## src/rtl/cnn_pkg.sv

```systemverilog
// Shared definitions for the convolution engines: default widths, FSM
// states and the output ReLU/saturation helper.
package cnn_pkg;

  localparam int unsigned DEF_DATA_W = 8;
  localparam int unsigned DEF_W_W    = 8;
  localparam int unsigned DEF_K      = 3;
  localparam int unsigned SAT_W      = 64;

  typedef enum logic [1:0] {
    ST_IDLE  = 2'd0,
    ST_RUN   = 2'd1,
    ST_DRAIN = 2'd2,
    ST_DONE  = 2'd3
  } conv_state_e;

  // Optional ReLU followed by signed saturation into an out_w-bit range.
  function automatic logic signed [SAT_W-1:0] relu_sat(
    input logic signed [SAT_W-1:0] val,
    input int unsigned             out_w,
    input logic                    relu
  );
    logic signed [SAT_W-1:0] hi;
    logic signed [SAT_W-1:0] lo;
    logic signed [SAT_W-1:0] v;
    hi = (64'sd1 <<< (out_w - 32'd1)) - 64'sd1;
    lo = -(64'sd1 <<< (out_w - 32'd1));
    v  = (relu && (val < 64'sd0)) ? 64'sd0 : val;
    if (v > hi) begin
      v = hi;
    end else if (v < lo) begin
      v = lo;
    end
    return v;
  endfunction

endpackage

```

## src/rtl/conv_mac_tree.sv

```systemverilog
// KxK multiply stage followed by an adder tree with bias; both stages
// advance only on en.
module conv_mac_tree
  import cnn_pkg::*;
#(
  parameter int unsigned DATA_W = DEF_DATA_W,
  parameter int unsigned W_W    = DEF_W_W,
  parameter int unsigned K      = DEF_K,
  parameter int unsigned ACC_W  = 20
) (
  input  logic                     clk,
  input  logic                     rst,
  input  logic                     en,
  input  logic                     in_valid,
  input  logic [K*K*DATA_W-1:0]    pixels,
  input  logic [K*K*W_W-1:0]       weights,
  input  logic signed [ACC_W-1:0]  bias,
  output logic                     sum_valid,
  output logic signed [ACC_W-1:0]  sum
);

  localparam int unsigned N      = K * K;
  localparam int unsigned PROD_W = DATA_W + W_W + 1;

  logic signed [PROD_W-1:0] prod_c [N];
  logic signed [PROD_W-1:0] prod_q [N];
  logic                     prod_valid;
  logic signed [ACC_W-1:0]  tree_c;

  // Pixels are unsigned, so they get a zero sign bit before the signed multiply.
  always_comb begin
    for (int unsigned i = 0; i < N; i++) begin
      prod_c[i] = PROD_W'($signed({1'b0, pixels[i*DATA_W +: DATA_W]}))
                * PROD_W'($signed(weights[i*W_W +: W_W]));
    end
  end

  always_comb begin
    tree_c = bias;
    for (int unsigned i = 0; i < N; i++) begin
      tree_c = tree_c + ACC_W'(prod_q[i]);
    end
  end

  always_ff @(posedge clk) begin
    if (rst) begin
      prod_q     <= '{default: '0};
      prod_valid <= 1'b0;
      sum_valid  <= 1'b0;
      sum        <= '0;
    end else if (en) begin
      prod_q     <= prod_c;
      prod_valid <= in_valid;
      sum_valid  <= prod_valid;
      sum        <= tree_c;
    end
  end

endmodule

```

## src/rtl/conv_window_mac.sv

```systemverilog
// Streaming KxK convolution for one output row: line-buffer reads, sliding
// window with a one-column skid, MAC pipeline and backpressured output.
module conv_window_mac
  import cnn_pkg::*;
#(
  parameter int unsigned DATA_W = 8,
  parameter int unsigned W_W    = 8,
  parameter int unsigned K      = 3,
  parameter int unsigned LINE_W = 100,
  parameter int unsigned ADDR_W = 7,
  parameter int unsigned ACC_W  = 20,
  parameter int unsigned OUT_W  = 16
) (
  input  logic                        clk,
  input  logic                        rst,
  input  logic                        start,
  input  logic [$clog2(K)-1:0]        row_sel,
  input  logic [K*K*W_W-1:0]          weights,
  input  logic signed [ACC_W-1:0]     bias,
  input  logic                        relu_en,
  output logic                        lb_rd_en,
  output logic [ADDR_W-1:0]           lb_rd_addr,
  input  logic [K*DATA_W-1:0]         lb_rd_data,
  output logic signed [OUT_W-1:0]     out_data,
  output logic                        out_valid,
  input  logic                        out_ready,
  output logic                        busy,
  output logic                        done
);

  localparam int unsigned SEL_W  = $clog2(K);
  localparam int unsigned FILL_W = $clog2(K);
  localparam int unsigned CNT_W  = $clog2(LINE_W + 1);

  conv_state_e              state;
  logic [SEL_W-1:0]         row_sel_q;
  logic [K*K*W_W-1:0]       weights_q;
  logic signed [ACC_W-1:0]  bias_q;
  logic                     relu_q;
  logic                     rd_pend;
  logic                     skid_full;
  logic [DATA_W-1:0]        skid_col [K];
  logic [DATA_W-1:0]        win      [K][K];
  logic [DATA_W-1:0]        nwin     [K][K];
  logic [DATA_W-1:0]        ret_col  [K];
  logic [DATA_W-1:0]        new_col  [K];
  logic [FILL_W-1:0]        fill_cnt;
  logic [CNT_W-1:0]         out_cnt;
  logic                     en;
  logic                     shift;
  logic                     job_valid;
  logic [K*K*DATA_W-1:0]    job_pixels;
  logic                     sum_valid;
  logic signed [ACC_W-1:0]  sum;
  logic signed [SAT_W-1:0]  res_c;

  assign en       = !out_valid || out_ready;
  assign lb_rd_en = (state == ST_RUN) && en && !skid_full;

  // Undo the line-buffer rotation so row 0 is always the oldest image row.
  always_comb begin
    int unsigned idx;
    idx = 0;
    for (int unsigned r = 0; r < K; r++) begin
      ret_col[r] = '0;
      idx = (32'(row_sel_q) + r) % K;
      for (int unsigned j = 0; j < K; j++) begin
        if (idx == j) begin
          ret_col[r] = lb_rd_data[j*DATA_W +: DATA_W];
        end
      end
    end
  end

  // A parked column always goes first; a read never issues while it is parked.
  always_comb begin
    for (int unsigned r = 0; r < K; r++) begin
      new_col[r] = skid_full ? skid_col[r] : ret_col[r];
      for (int unsigned c = 0; c < K - 1; c++) begin
        nwin[r][c] = win[r][c+1];
      end
      nwin[r][K-1] = new_col[r];
    end
  end

  assign shift     = en && (skid_full || rd_pend);
  assign job_valid = shift && (fill_cnt == FILL_W'(K - 1));

  always_comb begin
    for (int unsigned r = 0; r < K; r++) begin
      for (int unsigned c = 0; c < K; c++) begin
        job_pixels[(r*K+c)*DATA_W +: DATA_W] = nwin[r][c];
      end
    end
  end

  conv_mac_tree #(
    .DATA_W (DATA_W),
    .W_W    (W_W),
    .K      (K),
    .ACC_W  (ACC_W)
  ) u_mac_tree (
    .clk       (clk),
    .rst       (rst),
    .en        (en),
    .in_valid  (job_valid),
    .pixels    (job_pixels),
    .weights   (weights_q),
    .bias      (bias_q),
    .sum_valid (sum_valid),
    .sum       (sum)
  );

  assign res_c = relu_sat(SAT_W'(sum), OUT_W, relu_q);

  always_ff @(posedge clk) begin
    if (rst) begin
      state      <= ST_IDLE;
      lb_rd_addr <= '0;
      busy       <= 1'b0;
      done       <= 1'b0;
      row_sel_q  <= '0;
      weights_q  <= '0;
      bias_q     <= '0;
      relu_q     <= 1'b0;
      rd_pend    <= 1'b0;
      skid_full  <= 1'b0;
      skid_col   <= '{default: '0};
      win        <= '{default: '0};
      fill_cnt   <= '0;
      out_cnt    <= '0;
      out_valid  <= 1'b0;
      out_data   <= '0;
    end else begin
      done    <= 1'b0;
      rd_pend <= lb_rd_en;

      if (shift) begin
        skid_full <= 1'b0;
        win       <= nwin;
        if (fill_cnt != FILL_W'(K - 1)) begin
          fill_cnt <= fill_cnt + FILL_W'(1);
        end
      end
      if (rd_pend && !en) begin
        skid_full <= 1'b1;
        skid_col  <= ret_col;
      end

      // Output stage: a new result may load in the same cycle the old one leaves.
      if (en) begin
        out_valid <= sum_valid;
        if (sum_valid) begin
          out_data <= OUT_W'(res_c);
        end
      end
      if (out_valid && out_ready) begin
        out_cnt <= out_cnt + CNT_W'(1);
      end

      case (state)
        ST_IDLE: begin
          if (start) begin
            state      <= ST_RUN;
            busy       <= 1'b1;
            row_sel_q  <= row_sel;
            weights_q  <= weights;
            bias_q     <= bias;
            relu_q     <= relu_en;
            lb_rd_addr <= '0;
            fill_cnt   <= '0;
            out_cnt    <= '0;
            skid_full  <= 1'b0;
          end
        end
        ST_RUN: begin
          if (lb_rd_en) begin
            if (lb_rd_addr == ADDR_W'(LINE_W - 1)) begin
              state <= ST_DRAIN;
            end else begin
              lb_rd_addr <= lb_rd_addr + ADDR_W'(1);
            end
          end
        end
        ST_DRAIN: begin
          if (out_valid && out_ready && (out_cnt == CNT_W'(LINE_W - K))) begin
            state <= ST_DONE;
            done  <= 1'b1;
          end
        end
        ST_DONE: begin
          state <= ST_IDLE;
          busy  <= 1'b0;
        end
        default: state <= ST_IDLE;
      endcase
    end
  end

endmodule
```

## config.mk

```make
export PLATFORM = asap7
export DESIGN_NAME = conv_window_mac
export DESIGN_NICKNAME = d
export VERILOG_FILES = /design/src/rtl/cnn_pkg.sv /design/src/rtl/conv_mac_tree.sv /design/src/rtl/conv_window_mac.sv
export SDC_FILE = /design/constraint.sdc
export NUM_CORES = 2
export LEC_CHECK = 0
export ABC_AREA = 1
export BUFFER_PORTS_ARGS = -buffer_cell BUFx2_ASAP7_75t_R
export CAP_MARGIN = 15
export CORE_MARGIN = 2
export CORE_UTILIZATION = 50
export CORNER = TC
export CTS_CLUSTER_DIAMETER = 8
export DETAILED_ROUTE_END_ITERATION = 10
export PLACE_DENSITY = 0.8
export SLEW_MARGIN = 20
export SYNTH_ARGS = -nofsm -noshare
export SYNTH_HDL_FRONTEND = slang
export SYNTH_HIERARCHICAL = 1
export SYNTH_MINIMUM_KEEP_SIZE = 0
export SYNTH_SLANG_ARGS = --single-unit
```

## constraint.sdc

```tcl
# times in ps, capacitances in fF
create_clock -name clk -period 800 [get_ports clk]
set_input_delay 160 -clock clk [delete_from_list [all_inputs] [get_ports clk]]
set_output_delay 160 -clock clk [all_outputs]
set_load 10 [all_outputs]
```

==> flow_metrics.py <==
metrics = {
    "critical_path": {
        "slowest_delay_ps": 65,
        "cp_common_cell": "FAx1",
        "slowest_stage": "DFFHQNx1",
        "endpoint_kind": "register",
        "worstPathMaxFanout": 8,
        "cp-start-kind": "register",
        "rr_worst_depth": 30,
        "required_ps": 895,
        "worstSetupPathType": "reg -> reg",
        "worstPathArrival_ps": 888,
    },
    "power": {
        "p_per_area_nw_per_um2": 8770,
        "vdd_ir_drop_max_uv": 12200,
        "power_uw": 5090,
        "leakage_uw": 0.542,
    },
    "clock_tree": {
        "root_buffer": "BUFx8",
        "clk_pin_slew_ps": 17,
        "clk_latency_ps": 103,
        "cts.sinks": 373,
        "cts_tree": "built",
        "htree_levels": 2,
        "cts_hold_buf": 0,
        "cts_buffer_depth": 3,
        "cts_buffers": 37,
    },
    "timing": {
        "relSlewSlack_pct": 25.8,
        "finalSetupTns_ps": 0,
        "hold_viol": 0,
        "finClkSkew_ps": 13.1,
        "fmax_mhz": 1260,
        "fin_crit_ps": 792,
        "rsz0062_at_grt": "yes",
        "post-route-period-util_pct": 99.1,
        "setup_viol": 0,
        "finalWorstSetupSlack_ps": 7.55,
        "slew_viol_final": 0,
        "hold_slack_ps": 64.1,
        "worst_pin_slew_ps": 237,
    },
    "floorplanning": {
        "die_w_um": 36.8,
        "core_area_um2": 1060,
        "floorplan.die_area_um2": 1350,
        "start_util_pct": 50.7,
        "die_h_um": 36.8,
        "rows": 120,
        "ioPinCount": 150,
    },
    "detailed_routing": {
        "m4_wirelength_um": 1310,
        "drt-m2-wl_um": 3870,
        "route.m3.wl_um": 5410,
        "wl_per_cell_um": 2.10,
        "top_layer": "M5",
        "ant_nets": 0,
        "drt-initial-drc-count": 733,
        "drt_pass1_iterations": 4,
        "drc": 0,
        "drt-vias-per-instance": 6.88,
        "drt_wl_total_um": 10800,
        "vias": 35400,
    },
    "yosys": {
        "synth_seq_cells": 373,
        "synthCells": 4665,
        "synth_area_um2": 537,
        "synthFlopType": "DFFHQNx1",
        "yosysWarnings": 33,
        "avgSynthCellArea_um2": 0.115,
        "synthArstFlopShare_pct": 0,
        "ys_seq_area_share_pct": 20.3,
        "syn_nets": 5262,
        "ys_types": 39,
    },
    "status": {
        "outcome": "completed",
    },
    "global_routing": {
        "grt_overflow": 0,
        "grt_pass1_vias": 33300,
        "grt_start_max_net_pins": 146,
        "grt_pass1_wl_um": 17100,
        "grt_usage_pct": 9.61,
    },
    "place": {
        "port-buffer-count": 149,
        "post-place-ws_ps": -72.4,
        "gp_congestion": 0.607,
        "dp.cells": 5040,
        "dpl.hpwl_um": 8710,
    },
    "worst_hold_path": {
        "min_path_cells": 1,
        "hp-class": "reg -> reg",
    },
    "layout": {
        "nets": 5412,
        "finalNonFillerCells": 5144,
        "syn_to_final_growth_pct": 8.17,
        "drive_gt1_share_pct": 36.4,
        "antenna_cells": 0,
    },
    "flow_run": {
        "drv_cap": 0,
    },
}
[routing by layer]
layer / GRT usage [%] / vias to the layer above
M4: 2.64 / 168
M3: 19.7 / 2002
M5: 1.44 / 0
M6: 0 / 0
M7: 0 / -
M2: 22.9 / 19900
M1: - / 13300
[critical path, delay by kind of cell (launching register included)]
kind                     cells  cell delay (ps)
buffers and inverters        9              186
flip-flops                   1               65
XOR/XNOR                     3               97
AND/OR/NAND/NOR              6              141
AO/OA/AOI/OAI                6              120
adder cells (fa/ha/maj)      6              173
[cells in the mapped netlist, types with 6 or more instances]
master | n | area (um2)
BUFx3 | 12 | 1.05
DFFHQNx1 | 373 | 109
OA21x2 | 441 | 45.0
OR3x1 | 28 | 2.45
OA211x2 | 22 | 2.57
OAI21x1 | 69 | 8.05
AND3x1 | 45 | 3.94
XNOR2x2 | 57 | 9.14
AOI211x1 | 6 | 1.05
FAx1 | 474 | 96.8
NOR2x1 | 270 | 23.6
BUFx2 | 231 | 16.8
NOR3x1 | 7 | 1.12
AOI22x1 | 26 | 3.79
AO221x1 | 7 | 1.02
NOR2x2 | 10 | 1.46
AO32x1 | 19 | 2.22
MAJx2 | 10 | 1.31
XOR2x2 | 283 | 45.4
AO21x1 | 226 | 19.8
INVx2 | 15 | 0.875
BUFx6f | 7 | 1.02
NAND3x1 | 11 | 1.76
NAND2x1 | 237 | 20.7
BUFx4f | 6 | 0.700
AND2x2 | 452 | 39.5
AOI21x1 | 230 | 26.8
INVx1 | 1062 | 46.5
OR2x2 | 8 | 0.700
[path summary, 6_finish.rpt]
path / startpoint / to / slack [ps]
setup / recovery: row_sel_q[0] / u_mac_tree/prod_q[14] / 8
hold reg to reg: fill_cnt[1] / fill_cnt[1] / 64
hold / removal: fill_cnt[1] / fill_cnt[1] / 64
setup reg to reg: row_sel_q[0] / u_mac_tree/prod_q[14] / 8
[sequential cells by signal, summed over array words and instances, names as in the netlist]
| register | count |
|---|---|
| u_mac_tree/prod_q | 145 |
| weights_q | 72 |
| job_pixels | 48 |
| skid_col | 24 |
| bias_q | 20 |
| u_mac_tree/sum | 20 |
| out_data | 16 |
| lb_rd_addr | 7 |
| out_cnt | 7 |
| fill_cnt | 2 |
| row_sel_q | 2 |
| state | 2 |
| busy | 1 |
| done | 1 |
| out_valid | 1 |
| rd_pend | 1 |
| relu_q | 1 |
| skid_full | 1 |
| u_mac_tree/prod_valid | 1 |
| u_mac_tree/sum_valid | 1 |
[area by class of cell]
type / instances / area (um2)
repair buffers: 370 / 33.0
clock inverters: 29 / 9.86
multi-input cells: 2953 / 361
clock buffers: 38 / 11.2
inverters: 1080 / 47.9
fillers: 5012 / 478
flip-flops and latches: 373 / 109
well taps: 301 / 8.78
[cell usage in the layout (no fill, tap or decap), types with 4 or more instances in the layout]
cell        Yosys  routed
OA211x2        22      22
BUFx16f         0      33
AO32x1         19      19
NAND2x1       237     237
AO221x1         7       7
AO21x1        226     226
DFFHQNx1      373     372
BUFx3          12     192
OR4x1           4       4
BUFx8           0       5
MAJx2          10      10
AOI211x1        6       6
BUFx6f          7      18
AND3x1         45      43
INVx4           1       4
FAx1          474     474
XNOR2x2        57      57
OA21x2        441     441
CKINVDCx14      0       6
NOR2x1        270     268
CKINVDCx16      0       7
INVx2          15      31
NOR3x1          7       7
XOR2x2        283     283
AOI22x1        26      26
NAND3x1        11      11
INVx1        1062    1043
OAI21x1        69      69
NOR2x2         10      12
OR2x2           8       7
OR3x1          28      28
AOI21x1       230     230
OAI22x1         4       4
BUFx2         231     151
AND2x2        452     449
[logic make-up after synthesis]
group | after synthesis | share of synthesized area (%)
flops | 373 | 20.3
xor+xnor | 341 | 10.2
simple gates | 1076 | 17.9
buf+inv | 1339 | 12.6
fa+ha+maj | 484 | 18.3
compound gates | 1052 | 20.7
[what timing repair did]
| item | 4_1_cts | 5_1_grt |
|---|---|---|
| setup buffers | 2 | 27 |
| endpoints found under the setup margin | 3 | 11 |
| resized for setup | 5 | 27 |
| hold endpoints to repair | 0 | 0 |
| cloned | 0 | 3 |
| pin swaps | 8 | 50 |
[through the flow]
stage	area, um2	util (%)
2_1_floorplan	537	-
3_3_place_gp	554	52.3
3_5_place_dp	554	52.3
4_1_cts	575	54.3
5_1_grt	580	54.8
6_report	580	54.8
[power by group]
group,leakage [uW],internal (uW),switching [uW]
Combinational,0.432,1720,1880
Clock,0.0264,348,336
Sequential,0.0833,757,50.4
Total,0.542,2830,2260
Note: power is estimated with default switching activity, not from simulation.
